$ cat src/rtl/ctrl_encode_def_pkg.sv
// Shared encodings for the multicycle controller: opcodes, FSM states,
// instruction classes and the default memory timeout.
package ctrl_encode_def;

    localparam int DEF_MEM_TIMEOUT = 15;
    localparam int WAIT_CNT_W      = 4;

    typedef enum logic [2:0] {
        S_FETCH  = 3'd0,
        S_DECODE = 3'd1,
        S_EXEC   = 3'd2,
        S_MEM    = 3'd3,
        S_WB     = 3'd4
    } state_t;

    typedef enum logic [2:0] {
        CLS_ALU     = 3'd0,
        CLS_LOAD    = 3'd1,
        CLS_STORE   = 3'd2,
        CLS_BRANCH  = 3'd3,
        CLS_JUMP    = 3'd4,
        CLS_JAL     = 3'd5,
        CLS_ILLEGAL = 3'd6
    } op_class_t;

    localparam logic [5:0] OP_RTYPE  = 6'b000000;
    localparam logic [5:0] OP_REGIMM = 6'b000001;
    localparam logic [5:0] OP_J      = 6'b000010;
    localparam logic [5:0] OP_JAL    = 6'b000011;
    localparam logic [5:0] OP_BEQ    = 6'b000100;
    localparam logic [5:0] OP_BNE    = 6'b000101;
    localparam logic [5:0] OP_BLEZ   = 6'b000110;
    localparam logic [5:0] OP_BGTZ   = 6'b000111;
    localparam logic [5:0] OP_ADDI   = 6'b001000;
    localparam logic [5:0] OP_ADDIU  = 6'b001001;
    localparam logic [5:0] OP_SLTI   = 6'b001010;
    localparam logic [5:0] OP_SLTIU  = 6'b001011;
    localparam logic [5:0] OP_ANDI   = 6'b001100;
    localparam logic [5:0] OP_ORI    = 6'b001101;
    localparam logic [5:0] OP_XORI   = 6'b001110;
    localparam logic [5:0] OP_LUI    = 6'b001111;
    localparam logic [5:0] OP_LB     = 6'b100000;
    localparam logic [5:0] OP_LH     = 6'b100001;
    localparam logic [5:0] OP_LW     = 6'b100011;
    localparam logic [5:0] OP_LBU    = 6'b100100;
    localparam logic [5:0] OP_LHU    = 6'b100101;
    localparam logic [5:0] OP_SW     = 6'b101011;

    // rt_field values that make OP_REGIMM a legal branch
    localparam logic [4:0] RT_BLTZ = 5'b00000;
    localparam logic [4:0] RT_BGEZ = 5'b00001;

endpackage

$ cat src/rtl/multicycle_ctrl_op_classify.sv
// Combinational opcode decoder: maps op/rt_field to an instruction class
// and a legality flag.
module op_classify
    import ctrl_encode_def::*;
(
    input  logic [5:0] op,
    input  logic [4:0] rt_field,
    output op_class_t  op_class,
    output logic       legal
);

    // Classify the opcode; anything not listed is illegal.
    always_comb begin
        // NOTE: every combinational output gets a default first so no path can infer a latch.
        op_class = CLS_ILLEGAL;
        case (op)
            OP_RTYPE, OP_ADDI, OP_ADDIU, OP_ANDI, OP_ORI,
            OP_XORI, OP_LUI, OP_SLTI, OP_SLTIU:          op_class = CLS_ALU;
            OP_LW, OP_LB, OP_LBU, OP_LH, OP_LHU:         op_class = CLS_LOAD;
            OP_SW:                                       op_class = CLS_STORE;
            OP_BEQ, OP_BNE, OP_BGTZ, OP_BLEZ:            op_class = CLS_BRANCH;
            OP_REGIMM: begin
                if (rt_field == RT_BLTZ || rt_field == RT_BGEZ)
                    op_class = CLS_BRANCH;
            end
            OP_J:                                        op_class = CLS_JUMP;
            OP_JAL:                                      op_class = CLS_JAL;
            default:                                     op_class = CLS_ILLEGAL;
        endcase
    end

    assign legal = (op_class != CLS_ILLEGAL);

endmodule

$ cat src/rtl/multicycle_ctrl.sv
// Multicycle MIPS-style control FSM: FETCH/DECODE/EXEC/MEM/WB with a memory
// handshake timeout. Optional feature macro PERF_CNT_EN adds cycle_cnt and
// instr_cnt performance counters.
module multicycle_ctrl
    import ctrl_encode_def::*;
#(
    parameter int MEM_TIMEOUT = DEF_MEM_TIMEOUT
) (
    input  logic       clk,
    input  logic       rst,
    input  logic [5:0] op,
    input  logic [4:0] rt_field,
    input  logic       mem_ready,
    output logic       mem_req,
    output logic       mem_we,
    output logic       iord,
    output logic       ir_write,
    output logic       pc_write,
    output logic       pc_write_cond,
    output logic       reg_write,
    output logic [2:0] state,
    output logic       instr_done,
    output logic       illegal,
    output logic       bus_err
`ifdef PERF_CNT_EN
    ,
    output logic [31:0] cycle_cnt,
    output logic [31:0] instr_cnt
`endif
);

    localparam logic [WAIT_CNT_W-1:0] TIMEOUT_CNT = WAIT_CNT_W'(MEM_TIMEOUT);

    state_t                 state_q, state_d;
    op_class_t              class_q, class_d;
    op_class_t              dec_class;
    logic                   dec_legal;
    logic [WAIT_CNT_W-1:0]  wait_q, wait_d;
    logic                   run;
    logic                   timeout;

    op_classify u_op_classify (
        .op       (op),
        .rt_field (rt_field),
        .op_class (dec_class),
        .legal    (dec_legal)
    );

    assign timeout = (wait_q == TIMEOUT_CNT);
    assign state   = state_q;

    // State, latched instruction class, wait counter and the run flag that
    // keeps all outputs quiet until the first edge after reset.
    always_ff @(posedge clk or posedge rst) begin
        // NOTE: sequential state uses non-blocking assignments so every register samples pre-edge values.
        if (rst) begin
            state_q <= S_FETCH;
            class_q <= CLS_ILLEGAL;
            wait_q  <= '0;
            run     <= 1'b0;
        end else begin
            state_q <= state_d;
            class_q <= class_d;
            wait_q  <= wait_d;
            run     <= 1'b1;
        end
    end

    // Next state and control outputs; the wait counter clears whenever the
    // FSM is not stalled in FETCH or MEM.
    always_comb begin
        state_d       = state_q;
        class_d       = class_q;
        wait_d        = '0;
        mem_req       = 1'b0;
        mem_we        = 1'b0;
        iord          = 1'b0;
        ir_write      = 1'b0;
        pc_write      = 1'b0;
        pc_write_cond = 1'b0;
        reg_write     = 1'b0;
        instr_done    = 1'b0;
        illegal       = 1'b0;
        bus_err       = 1'b0;

        if (run) begin
            case (state_q)
                S_FETCH: begin
                    mem_req = 1'b1;
                    if (mem_ready) begin
                        ir_write = 1'b1;
                        pc_write = 1'b1;
                        state_d  = S_DECODE;
                    end else if (timeout) begin
                        mem_req = 1'b0;
                        bus_err = 1'b1;
                        state_d = S_FETCH;
                    end else begin
                        wait_d = wait_q + 1'b1;
                    end
                end
                S_DECODE: begin
                    class_d = dec_class;
                    if (dec_legal) begin
                        state_d = S_EXEC;
                    end else begin
                        illegal    = 1'b1;
                        instr_done = 1'b1;
                        state_d    = S_FETCH;
                    end
                end
                S_EXEC: begin
                    case (class_q)
                        CLS_BRANCH: begin
                            pc_write_cond = 1'b1;
                            instr_done    = 1'b1;
                            state_d       = S_FETCH;
                        end
                        CLS_JUMP: begin
                            pc_write   = 1'b1;
                            instr_done = 1'b1;
                            state_d    = S_FETCH;
                        end
                        CLS_JAL: begin
                            pc_write   = 1'b1;
                            reg_write  = 1'b1;
                            instr_done = 1'b1;
                            state_d    = S_FETCH;
                        end
                        CLS_LOAD, CLS_STORE: state_d = S_MEM;
                        CLS_ALU:             state_d = S_WB;
                        default:             state_d = S_FETCH;
                    endcase
                end
                S_MEM: begin
                    mem_req = 1'b1;
                    iord    = 1'b1;
                    mem_we  = (class_q == CLS_STORE);
                    if (mem_ready) begin
                        if (class_q == CLS_STORE) begin
                            instr_done = 1'b1;
                            state_d    = S_FETCH;
                        end else begin
                            state_d = S_WB;
                        end
                    end else if (timeout) begin
                        mem_req = 1'b0;
                        mem_we  = 1'b0;
                        iord    = 1'b0;
                        bus_err = 1'b1;
                        state_d = S_FETCH;
                    end else begin
                        wait_d = wait_q + 1'b1;
                    end
                end
                S_WB: begin
                    reg_write  = 1'b1;
                    instr_done = 1'b1;
                    state_d    = S_FETCH;
                end
                default: state_d = S_FETCH;
            endcase
        end
    end

`ifdef PERF_CNT_EN
    // Free-running cycle counter and retired-instruction counter, both wrap.
    always_ff @(posedge clk or posedge rst) begin
        if (rst) begin
            cycle_cnt <= '0;
            instr_cnt <= '0;
        end else begin
            cycle_cnt <= cycle_cnt + 32'd1;
            if (instr_done)
                instr_cnt <= instr_cnt + 32'd1;
        end
    end
`endif

endmodule

$ cat config.mk
export PLATFORM = ihp-sg13g2
export DESIGN_NAME = multicycle_ctrl
export DESIGN_NICKNAME = d
export VERILOG_FILES = /design/src/rtl/ctrl_encode_def_pkg.sv /design/src/rtl/multicycle_ctrl_op_classify.sv /design/src/rtl/multicycle_ctrl.sv
export SDC_FILE = /design/constraint.sdc
export NUM_CORES = 1
export LEC_CHECK = 0
export ABC_AREA = 1
export BUFFER_PORTS_ARGS = -buffer_cell sg13g2_buf_2
export CAP_MARGIN = 20
export CORE_AREA = 24 24 87 90
export CTS_BUF_LIST = sg13g2_buf_8
export DETAILED_ROUTE_END_ITERATION = 12
export DIE_AREA = 0 0 111 114
export HOLD_SLACK_MARGIN = 0.05
export PLACE_DENSITY = 0.62
export SYNTH_ARGS = -nofsm -noshare
export SYNTH_HDL_FRONTEND = slang
export SYNTH_HIERARCHICAL = 1
export SYNTH_SLANG_ARGS = --single-unit
export TNS_END_PERCENT = 50
$ cat constraint.sdc
create_clock -name clk -period 1 [get_ports clk]
set_input_delay 0.05 -clock clk [delete_from_list [all_inputs] [get_ports clk]]
set_output_delay 0.05 -clock clk [all_outputs]
set_load 0.02 [all_outputs]
$ cat ihp-sg13g2_excerpts/config.mk
# Some lines of ihp-sg13g2/config.mk
# A value set with ?= is a default, which the design's own settings replace.
export DONT_USE_CELLS += \
sg13g2_lgcp_1 \
sg13g2_sighold \
sg13g2_slgcp_1 \
sg13g2_dfrbp_2
export IO_PLACER_V ?= Metal2
export IO_PLACER_H ?= Metal3
export MIN_ROUTING_LAYER    ?= Metal2
export MAX_ROUTING_LAYER    ?= Metal5
$ cat ihp-sg13g2_excerpts/tech.lef
# Some lines of ihp-sg13g2/lef/sg13g2_tech.lef
LAYER Metal2
  TYPE ROUTING ;
  DIRECTION VERTICAL ;
  PITCH 0.48 ;
  WIDTH 0.20 ;
END Metal2
LAYER Metal3
  TYPE ROUTING ;
  DIRECTION HORIZONTAL ;
  PITCH 0.42 ;
  WIDTH 0.20 ;
END Metal3
LAYER Metal4
  TYPE ROUTING ;
  DIRECTION VERTICAL ;
  PITCH 0.48 ;
  WIDTH 0.20 ;
END Metal4
LAYER Metal5
  TYPE ROUTING ;
  DIRECTION HORIZONTAL ;
  PITCH 0.42 ;
  WIDTH 0.20 ;
END Metal5
# Some lines of ihp-sg13g2/lef/sg13g2_stdcell.lef
SITE CoreSite
  CLASS CORE ;
  SIZE 0.48 BY 3.78 ;
END CoreSite
$ cat ihp-sg13g2_excerpts/setRC.tcl
# Some lines of ihp-sg13g2/setRC.tcl
# kohm/um and pF/um, for estimates until the routed wires are extracted.
set_layer_rc -layer Metal2 -resistance 2.53519E-03 -capacitance 1.69121E-04
set_layer_rc -layer Metal3 -resistance 1.54329E-03 -capacitance 1.82832E-04
set_layer_rc -layer Metal4 -resistance 6.31424E-04 -capacitance 1.66454E-04
set_layer_rc -layer Metal5 -resistance 6.84051E-04 -capacitance 8.57431E-05
set_wire_rc -signal -resistance 2.07259E-03 -capacitance 1.73072E-04
set_wire_rc -clock -resistance 2.48603E-03 -capacitance 1.44812E-04
$ cat ihp-sg13g2_excerpts/cells.lib
/* Excerpt of the cell library that the flow read, with its values unchanged. It holds, for a
   selection of cell families, the type with the most total area after synthesis of run 1. Some
   cells of the worst setup path after layout of run 1 are included. Some of that path's arcs have
   their delay table, with only the index points near the path's slews and loads. Further tables are
   examples, with their first few index points only. Other cells, attributes and tables are omitted.
   */
/* ihp-sg13g2/lib/sg13g2_stdcell_typ_1p20V_25C.lib */
library (sg13g2_stdcell_typ_1p20V_25C) {
  delay_model : table_lookup;
  capacitive_load_unit (1,pf);
  leakage_power_unit : "1pW";
  time_unit : "1ns";
  voltage_unit : "1V";
  input_threshold_pct_fall : 50;
  input_threshold_pct_rise : 50;
  nom_temperature : 25;
  nom_voltage : 1.2;
  output_threshold_pct_fall : 50;
  output_threshold_pct_rise : 50;
  slew_lower_threshold_pct_fall : 20;
  slew_lower_threshold_pct_rise : 20;
  slew_upper_threshold_pct_fall : 80;
  slew_upper_threshold_pct_rise : 80;
  operating_conditions (sg13g2_stdcell_typ_1p20V_25C) {
    process : 1;
    temperature : 25;
    voltage : 1.2;
  }
  power_lut_template (POWER_7x7ds1) {
    variable_1 : input_transition_time;
    variable_2 : total_output_net_capacitance;
  }
  lu_table_template (TIMING_DELAY_7x7ds1) {
    variable_1 : input_net_transition;
    variable_2 : total_output_net_capacitance;
  }
  power_lut_template (passive_POWER_7x1ds1) {
    variable_1 : input_transition_time;
  }
  cell (sg13g2_buf_2) {
    area : 9.072;
    pin (X) {
      direction : "output";
      function : "A";
      timing () {
        related_pin : "A";
        timing_sense : positive_unate;
        timing_type : combinational;
        cell_rise (TIMING_DELAY_7x7ds1) {
          index_1 ("0.0186, 0.0966, 0.174");
          index_2 ("0.001, 0.0468");
          values ( \
            "0.0560683, 0.126202", \
            "0.0935084, 0.164723", \
            "0.117733, 0.190429" \
          );
        }
      }
    }
    pin (A) {
      direction : "input";
      capacitance : 0.00261926;
    }
  }
  cell (sg13g2_dfrbpq_1) {
    area : 48.9888;
    cell_leakage_power : 510.516;
    pin (Q) {
      direction : "output";
      function : "IQ";
    }
    pin (CLK) {
      direction : "input";
      capacitance : 0.00276968;
      internal_power () {
        rise_power (passive_POWER_7x1ds1) {
          index_1 ("0.0186, 0.0966");
          values ( \
            "0.0110468, 0.0106605" \
          );
        }
      }
    }
    pin (D) {
      direction : "input";
      capacitance : 0.00141962;
    }
    pin (RESET_B) {
      direction : "input";
      capacitance : 0.00508666;
    }
    ff (IQ,IQN) {
      clear : "RESET_B'";
      clocked_on : "CLK";
      next_state : "D";
    }
  }
  cell (sg13g2_dfrbpq_2) {
    area : 50.8032;
    pin (Q) {
      direction : "output";
      function : "IQ";
      timing () {
        related_pin : "CLK";
        timing_sense : non_unate;
        timing_type : rising_edge;
        cell_fall (TIMING_DELAY_7x7ds1) {
          index_1 ("0.0186, 0.0966, 0.174");
          index_2 ("0.001, 0.0468");
          values ( \
            "0.166796, 0.229169", \
            "0.204373, 0.266674", \
            "0.229688, 0.291984" \
          );
        }
      }
    }
    pin (CLK) {
      direction : "input";
      capacitance : 0.00277906;
    }
    pin (D) {
      direction : "input";
      capacitance : 0.00142328;
    }
    pin (RESET_B) {
      direction : "input";
      capacitance : 0.00513072;
    }
    ff (IQ,IQN) {
      clear : "RESET_B'";
      clocked_on : "CLK";
      next_state : "D";
    }
  }
  cell (sg13g2_inv_1) {
    area : 5.4432;
    cell_leakage_power : 63.0032;
    pin (Y) {
      direction : "output";
      function : "!(A)";
    }
    pin (A) {
      direction : "input";
      capacitance : 0.00286745;
    }
  }
  cell (sg13g2_inv_4) {
    area : 10.8864;
    pin (Y) {
      direction : "output";
      function : "!(A)";
      timing () {
        related_pin : "A";
        timing_sense : negative_unate;
        timing_type : combinational;
        cell_rise (TIMING_DELAY_7x7ds1) {
          index_1 ("0.0186, 0.0966");
          index_2 ("0.001, 0.0936");
          values ( \
            "0.01671, 0.0844096", \
            "0.031066, 0.126824" \
          );
        }
      }
    }
    pin (A) {
      direction : "input";
      capacitance : 0.0112211;
    }
  }
  cell (sg13g2_nand2_1) {
    area : 7.2576;
    cell_leakage_power : 81.2456;
    pin (Y) {
      direction : "output";
      function : "!(A*B)";
      internal_power () {
        related_pin : "B";
        rise_power (POWER_7x7ds1) {
          index_1 ("0.0186, 0.0966, 0.174");
          index_2 ("0.001, 0.0234");
          values ( \
            "0.00191815, 0.00206323", \
            "0.00176814, 0.00192937", \
            "0.00188254, 0.00186873" \
          );
        }
      }
    }
    pin (A) {
      direction : "input";
      capacitance : 0.00288593;
    }
    pin (B) {
      direction : "input";
      capacitance : 0.00297812;
    }
  }
  cell (sg13g2_nand2_2) {
    area : 10.8864;
    pin (Y) {
      direction : "output";
      function : "!(A*B)";
      timing () {
        related_pin : "A";
        timing_sense : negative_unate;
        timing_type : combinational;
        cell_fall (TIMING_DELAY_7x7ds1) {
          index_1 ("0.0186, 0.0966");
          index_2 ("0.001, 0.0468");
          values ( \
            "0.027759, 0.128487", \
            "0.0486642, 0.169885" \
          );
        }
      }
    }
    pin (A) {
      direction : "input";
      capacitance : 0.00559162;
    }
    pin (B) {
      direction : "input";
      capacitance : 0.00571313;
    }
  }
  cell (sg13g2_nor2_1) {
    area : 7.2576;
    cell_leakage_power : 82.9235;
    pin (Y) {
      direction : "output";
      function : "!(A+B)";
    }
    pin (A) {
      direction : "input";
      capacitance : 0.00304068;
    }
    pin (B) {
      direction : "input";
      capacitance : 0.00291906;
    }
  }
  cell (sg13g2_nor2_2) {
    area : 10.8864;
    pin (Y) {
      direction : "output";
      function : "!(A+B)";
      timing () {
        related_pin : "A";
        timing_sense : negative_unate;
        timing_type : combinational;
        cell_rise (TIMING_DELAY_7x7ds1) {
          index_1 ("0.0186, 0.0966, 0.174");
          index_2 ("0.001, 0.0234");
          values ( \
            "0.0393946, 0.106203", \
            "0.0627281, 0.136898", \
            "0.0745904, 0.16073" \
          );
        }
      }
    }
    pin (A) {
      direction : "input";
      capacitance : 0.00580332;
    }
    pin (B) {
      direction : "input";
      capacitance : 0.00560432;
    }
  }
}
# Cells and area after synthesis of run 1, for the excerpt's cell types
# synth_cells_by_type
lib_cell	count	total_area_um2
dfrbpq_1	11	538.9
nand2_1	32	232.2
nor2_1	27	196.0
inv_1	16	87.1
inv_4	2	21.8
nand2_2	2	21.8
nor2_2	1	10.9
types not in the excerpt (12)	39	368.3
all cells	130	1476.9

# Worst setup path after layout of run 1, arc by arc
# Loads are pin plus wire capacitance. Wire resistance can move a delay away from a plain table lookup.
# layout_launch
path_type	register to output
launch_clock_arrival_ns	0.1255
# layout_path_arcs
lib_cell	pins	edges	wire_delay_in_ns	in_slew_ns	fanout	load_pF	cell_delay_ns
dfrbpq_2	CLK->Q	rise->fall	0.0000	0.0269	5	0.0322	0.2131
inv_4	A->Y	fall->rise	0.0004	0.0619	3	0.0112	0.0338
nand3_1	C->Y	rise->fall	0.0001	0.0262	3	0.0177	0.1609
nor2_2	A->Y	fall->rise	0.0001	0.1665	2	0.0127	0.1178
nand2_2	A->Y	rise->fall	0.0002	0.0820	1	0.0060	0.0576
nand2_2	B->Y	fall->rise	0.0000	0.0410	1	0.0074	0.0415
nor2_2	B->Y	rise->fall	0.0001	0.0429	1	0.0049	0.0316
nor2b_1	A->Y	fall->rise	0.0000	0.0265	1	0.0033	0.0516
buf_2	A->X	rise->rise	0.0000	0.0466	1	0.0234	0.1038
# layout_path_end
t_arrival_ns	0.9384
required_time_ns	0.9500
setup_slack_ns	0.0116

==> results by group, run 1 <==
Route
  – First-pass DRT Iterations: 5
  – # DRC: 0
  – Wire per inst: ~18 um
  – Routed wire length: 3300 um
  – Remaining antenna violation count: 0
  – 1st-iter DRT viols: 72
  – Detailed-route via count: ~950
  – Via density per instance: ~5.3

Finish
  – Layout cell share with drive strength beyond 1: roughly a third
  – Multi-input gate area: roughly 900 sq um
  – FILL cells: approximately 250
  – Area Growth Syn to Fin: 36.1%
  – Final antenna diode count: 0
  – FF/Latch Area: between 500 and 600 sq um
  – Post-route cell area: 2010 sq um
  – Nets: between 150 and 200

Worst setup path
  – CP Launch Type: flip-flop
  – CP endpoint kind: primary output
  – Kind of critical path: flip-flop to primary output
  – Critical path's top delay family: simple AND/OR/NAND/NOR gates
  – CP required: 0.95 ns
  – Crit-path slowest cell: dfrbpq_2
  – CP Cell Sequence: inv_4, nand3_1, nor2_2, nand2_2, nand2_2, nor2_2, nor2b_1, buf_2
  – Crit-path max FO: 5
  – Max incr delay on CP: roughly 0.21 ns
  – Buf/Inv on CP: 2
  – CP arrival: 0.94 ns

Logic synthesis
  – Synth cell types: 19
  – Post-synth top area cell: dfrbpq_1
  – Syn Inst Count: 130
  – Synth area leaders: dfrbpq_1 (36%), nand2_1 (16%), nor2_1 (13%)
  – Cell with the most instances after synthesis: nand2_1
  – Yosys reg bits: 11
  – Top_reg_cell synth: dfrbpq_1
  – Synth cell count leaders: nand2_1 (32), nor2_1 (27), inv_1 (16)
  – Synthesized area: 1480 sq um
  – Syn nets: approximately 140
  – Top-area cell type share of the netlist area: a little over a third
  – Synth warn: 4
  – Seq/Total Area, Yosys: a little over a third
  – Syn avg cell area: between 10 and 15 sq um

Clock tree
  – CTS Buf Count: 3
  – # H-tree levels: 1
  – Worst-Skew Late Latency: 0.13 ns
  – Root Driver: buf_8
  – Clk buf depth: 2
  – Clk slew on worst S/H paths: ~0.030 ns
  – Clock tree sinks: 11
  – CTS tree: done

Placed design
  – Area post-placement: 1750 sq um
  – PortBufs: 25
  – Placer Congestion: 0.508
  – HPWL after detailed placement: roughly 2600 um

Floorplanning
  – Core area: between 3000 and 4000 sq um
  – Die Ht: 114 um
  – Ports: 27
  – Tap cells: 0
  – Initial Utilization: approximately two fifths
  – Die area: around 13000 sq um
  – Num rows: 16
  – Width of the die: between 100 and 150 um

Timing
  – Tcrit/Tclk final: a little over nine tenths
  – RSZ-0062 raised after global routing: yes
  – Final setup viols: 0
  – Fmax: ~1000 MHz
  – Clk_skew: 0.00153 ns
  – Max Slew Vio Count: 0
  – Crit path time final: 0.988 ns
  – Worst slew margin: 92.9%
  – Fin. Hold Viols: 0
  – Worst Tran Pin Value: approximately 0.18 ns
  – Max-fanout violation count: 0

Pwr
  – Maximum vdd drop: roughly 0.0044 V
  – Total power: between 0.0015 and 0.002 W
  – Cell Pwr Density: between 800 and 900 nW/um^2
  – Leak Pwr: ~120 nW

Global routing
  – Largest net degree at the start of global routing: 9
  – Vias in the first global route: 915
  – Initial antenna violation count: 0
  – First-pass GRT wire length: 5050 um
  – Overall Global Routing Usage: approximately 3.6%
  – Grt total ovfl: 0

Flow run
  – Max cap viols: 0

Status
  – Run status: finished, final reports clean

Hold path
  – Worst min path class: input port to flip-flop
## cell usage in the layout, fill, tap and decap left out, drive strengths merged
| master | synthesis | routed |
|---|---|---|
| a21oi | 6 | 6 |
| buf | 1 | 49 |
| xnor2 | 1 | 1 |
| nor2 | 28 | 28 |
| nor4 | 1 | 1 |
| nand2 | 34 | 34 |
| inv | 18 | 19 |
| nor3 | 9 | 9 |
| nand2b | 2 | 2 |
| dfrbpq | 11 | 11 |
| o21ai | 2 | 2 |
| nor2b | 3 | 3 |
| nand3 | 13 | 13 |
| tiehi | 1 | 1 |
## tightest hold or removal path, stage by stage
cell,delay (ns)
buf_2,0.07
inv_1,0.04
nand2_2,0.05
nor2b_2,0.03
nand2_1,0.03
o21ai_1,0.05
## cell families (layout without fill, tap and decap cells)
family / after synthesis / in the layout / share of synthesized area, %
DFF: 11 / 11 / 36.5
xor gates and xnor gates: 1 / 1 / 0.983
and+or+nand+nor: 90 / 90 / 49.3
other: 1 / 1 / 0.491
buffers and inverters: 19 / 68 / 7.86
AOI/OAI and AO/OA: 8 / 8 / 4.91
## per-layer routing
metal	vias up	track usage, %	wire length, um
Metal2	416	9.18	1760
Metal5	-	0	0
Metal3	15	5.63	1490
Metal4	0	0	49
Metal1	514	-	-
## state kept, by name, summed over array words and instances, names as in the netlist
name,cells
class_q,3
run,1
state,3
wait_q,4
## worst paths after layout
path                            from         end  slack (ns)  depth (start not counted)
max                         state[2]  instr_done        0.01                          8
min                            op[4]  class_q[2]        0.24                          6
max reg2reg                 state[2]    state[0]        0.07                          8
min reg2reg                wait_q[0]   wait_q[0]        0.27                          1
max in group asynchronous        rst   wait_q[0]        0.53                          3
min in group asynchronous        rst    state[2]        0.27                          2
## metrics by stage
stage | hold WS [ns] | setup WS (ns) | TNS [ns] | cells | util, %
after floorplan | 0.231 | 0.0186 | 0 | 130 | -
after global placement | 0.254 | 0.0434 | 0 | 161 | 45.9
after detailed placement | 0.264 | 0.0216 | 0 | 161 | 45.9
after CTS | 0.223 | -0.0305 | -0.0307 | 166 | 48.3
after global routing | 0.266 | -0.0624 | -0.151 | 179 | 52.9
final | 0.241 | 0.0116 | 0 | 179 | 52.9
## report_power, final
group,internal (W),switching [W],total (W)
clock,0.000224,0.000108,0.000332
combinational,0.000189,0.000292,0.000480
sequential,0.000737,0.0000731,0.000810
## repair_timing
| action | in CTS | in global routing |
|---|---|---|
| pin swaps | 0 | 6 |
| resized for setup | 1 | 22 |
| setup buffers | 1 | 13 |
| setup endpoints to repair | 3 | 13 |
| hold buffers | 0 | 0 |
## area by class of cell
type	count	area share [%]
multi-input combinational	99	43.9
sequential	11	27.2
timing repair buffer	46	19.1
inverter	18	5.69
clock buffer	3	3.52
tie	1	0.361
clock inverter	1	0.271
Power figures use the tool's default switching activity.
==> run 2: changes to the inputs <==
REMOVE_ABC_BUFFERS = 1   (was not set)
==> results by group, run 2 (synthesis results as in run 1) <==
Clock tree
  – CTS tree: done
  – Worst-Skew Late Latency: 0.12 ns (about the same)
  – Clk slew on worst S/H paths: 0.03 ns (about the same)
  – Clock tree sinks: 11 (unchanged)
  – CTS Buf Count: 3 (unchanged)
  – Root Driver: buf_8
  – Clk buf depth: 2 (unchanged)
  – # H-tree levels: 1 (unchanged)

Finish
  – Area Growth Syn to Fin: 36.2% (about the same)
  – Final antenna diode count: 0 (unchanged)
  – Layout Cells excl Fill: 181 (+1.1%)
  – Largest register by flop count: wait_q
  – Largest register FFs: 4 (unchanged)
  – Util after Layout: 52.9% (about the same)
  – Nets: 196 (+1.0%)
  – Commonest non-fill, non-tap cell in the layout: nand2_1
  – Layout cell share with drive strength beyond 1: 29.8% (-2.0 points)
  – Most frequent cells in the layout: nand2_1 (30), buf_2 (29), nor2_1 (24), buf_1 (19), inv_1 (16)

Global routing
  – Initial antenna violation count: 0 (unchanged)
  – Largest net degree at the start of global routing: 9 (unchanged)
  – Grt total ovfl: 0 (unchanged)
  – First-pass GRT wire length: 5030 um (-0.30%)
  – Overall Global Routing Usage: 3.49% (-0.090 points)
  – Vias in the first global route: 924 (+0.98%)

Worst setup path
  – R2R depth: 7 (-1)
  – CP required: 0.95 ns (about the same)
  – Kind of critical path: flip-flop to primary output
  – Crit-path max FO: 6 (+1)
  – CP Launch Type: flip-flop
  – CP arrival: 0.95 ns (about the same)
  – CP endpoint kind: primary output

Route
  – # DRC: 0 (unchanged)
  – Routed wire length: 3290 um (-0.24%)
  – Remaining antenna violation count: 0 (unchanged)
  – Wire per inst: 18.2 um (-1.3%)
  – 1st-iter DRT viols: 58 (-19%)
  – Via density per instance: 5.27 (-0.27%)
  – Detailed-route via count: 953 (+0.85%)
  – First-pass DRT Iterations: 4 (-1)

Placed design
  – Placer Congestion: 0.510 (+0.33%)
  – PortBufs: 25 (unchanged)
  – Placed insts: 162 (+0.62%)
  – Pre-CTS setup slack: 0.0316 ns (+0.0100 ns)
  – HPWL after detailed placement: 2590 um (+0.83%)

Flow run
  – Max cap viols: 0 (unchanged)

Timing
  – Max-fanout violation count: 0 (unchanged)
  – Final setup TNS: 0 ns (unchanged)
  – Fmax: 1000 MHz (-0.76%)
  – Tcrit/Tclk final: 99.6% (+0.76 points)
  – Max Slew Vio Count: 0 (unchanged)
  – Crit path time final: 0.996 ns (+0.00759 ns)
  – RSZ-0062 raised after global routing: yes
  – Final setup viols: 0 (unchanged)
  – Worst Tran Pin Value: 0.198 ns (+0.0185 ns)
  – Fin. Hold Viols: 0 (unchanged)
  – Clk_skew: 0.000532 ns (-0.000995 ns)
  – Setup ws final: 0.00402 ns (-0.00759 ns)
  – Worst slew margin: 92.1% (-0.74 points)

Status
  – Run status: finished, final reports clean

Hold path
  – Worst min path class: input port to flip-flop
  – Hold path depth: 6 (unchanged)

Floorplanning
  – Ports: 27 (unchanged)
  – Die area: 12700 sq um (unchanged)
  – Core area: 3800 sq um (unchanged)
  – Initial Utilization: 38.8% (unchanged)
  – Width of the die: 111 um (unchanged)
  – Num rows: 16 (unchanged)
  – Die Ht: 114 um (unchanged)
  – Tap cells: 0 (unchanged)

Pwr
  – Maximum vdd drop: 0.00858 V (+95%)
  – Cell Pwr Density: 807 nW/um^2 (about the same)
  – Leak Pwr: 119 nW (+1.4%)
run 2: cell count changes in the layout (fill, tap and decap cells not counted):
cell / previous run / this run
buf_1: 18 / 19
nor2_2: 7 / 4
nor4_2: 1 / 0
nor4_1: 0 / 1
nand2_2: 6 / 4
nor3_1: 6 / 4
nor2_1: 21 / 24
nand2_1: 28 / 30
nor3_2: 3 / 5
buf_2: 28 / 29
run 2: cell type report:
class / count / area [sq um]
Fill cell: 242 / 1790
Multi-Input combinational cell: 99 / 867
Sequential cell: 11 / 546
Timing Repair Buffer: 48 / 401
Inverter: 18 / 114
Clock buffer: 3 / 70.8
Tie cell: 1 / 7.26
Clock inverter: 1 / 5.44
run 2: power by group:
group / internal [W] / switching [W] / total [W]
Combinational: 0.000193 / 0.000291 / 0.000484
Clock: 0.000224 / 0.000104 / 0.000328
Sequential: 0.000740 / 0.0000725 / 0.000812
run 2: critical path, stage by stage, from the launching register on:
cell and delay [ns]:
dfrbpq_2 0.22, inv_4 0.04, nand3_1 0.15, buf_1 0.11, nand2_2 0.04, nand3_1 0.09
nor2_1 0.07, buf_2 0.11
run 2: repair_timing:
action | 4_1_cts | 5_1_grt
gates resized for setup | 2 | 17
pin swaps | 0 | 7
endpoints found under the setup margin | 3 | 9
setup buffers | 1 | 14
hold buffers | 0 | 0
run 2: final timing paths:
check | from | slack [ns] | endpoint
max | state[2] | 0.004 | bus_err
min | op[4] | 0.24 | class_q[2]
max reg2reg | state[2] | 0.03 | wait_q[1]
min reg2reg | wait_q[0] | 0.26 | wait_q[0]
max in group asynchronous | rst | 0.53 | class_q[0]
min in group asynchronous | rst | 0.29 | state[1]
run 2: through the flow:
step / total power [W] / area [sq um] / hold slack (ns)
floorplan: 0.00106 / 1470 / 0.231
global route: 0.00172 / 2010 / 0.269
global placement: 0.00121 / 1750 / 0.254
CTS: 0.00156 / 1850 / 0.235
detailed placement: 0.00122 / 1750 / 0.262
finish: 0.00162 / 2010 / 0.239
run 2: per-layer routing:
layer | wire [um] | global-route usage [%] | share of wire (%)
Metal5 | 0 | 0 | 0
Metal3 | 1470 | 5.37 | 45
Metal2 | 1740 | 9.10 | 53
Metal4 | 76 | 0 | 2.3
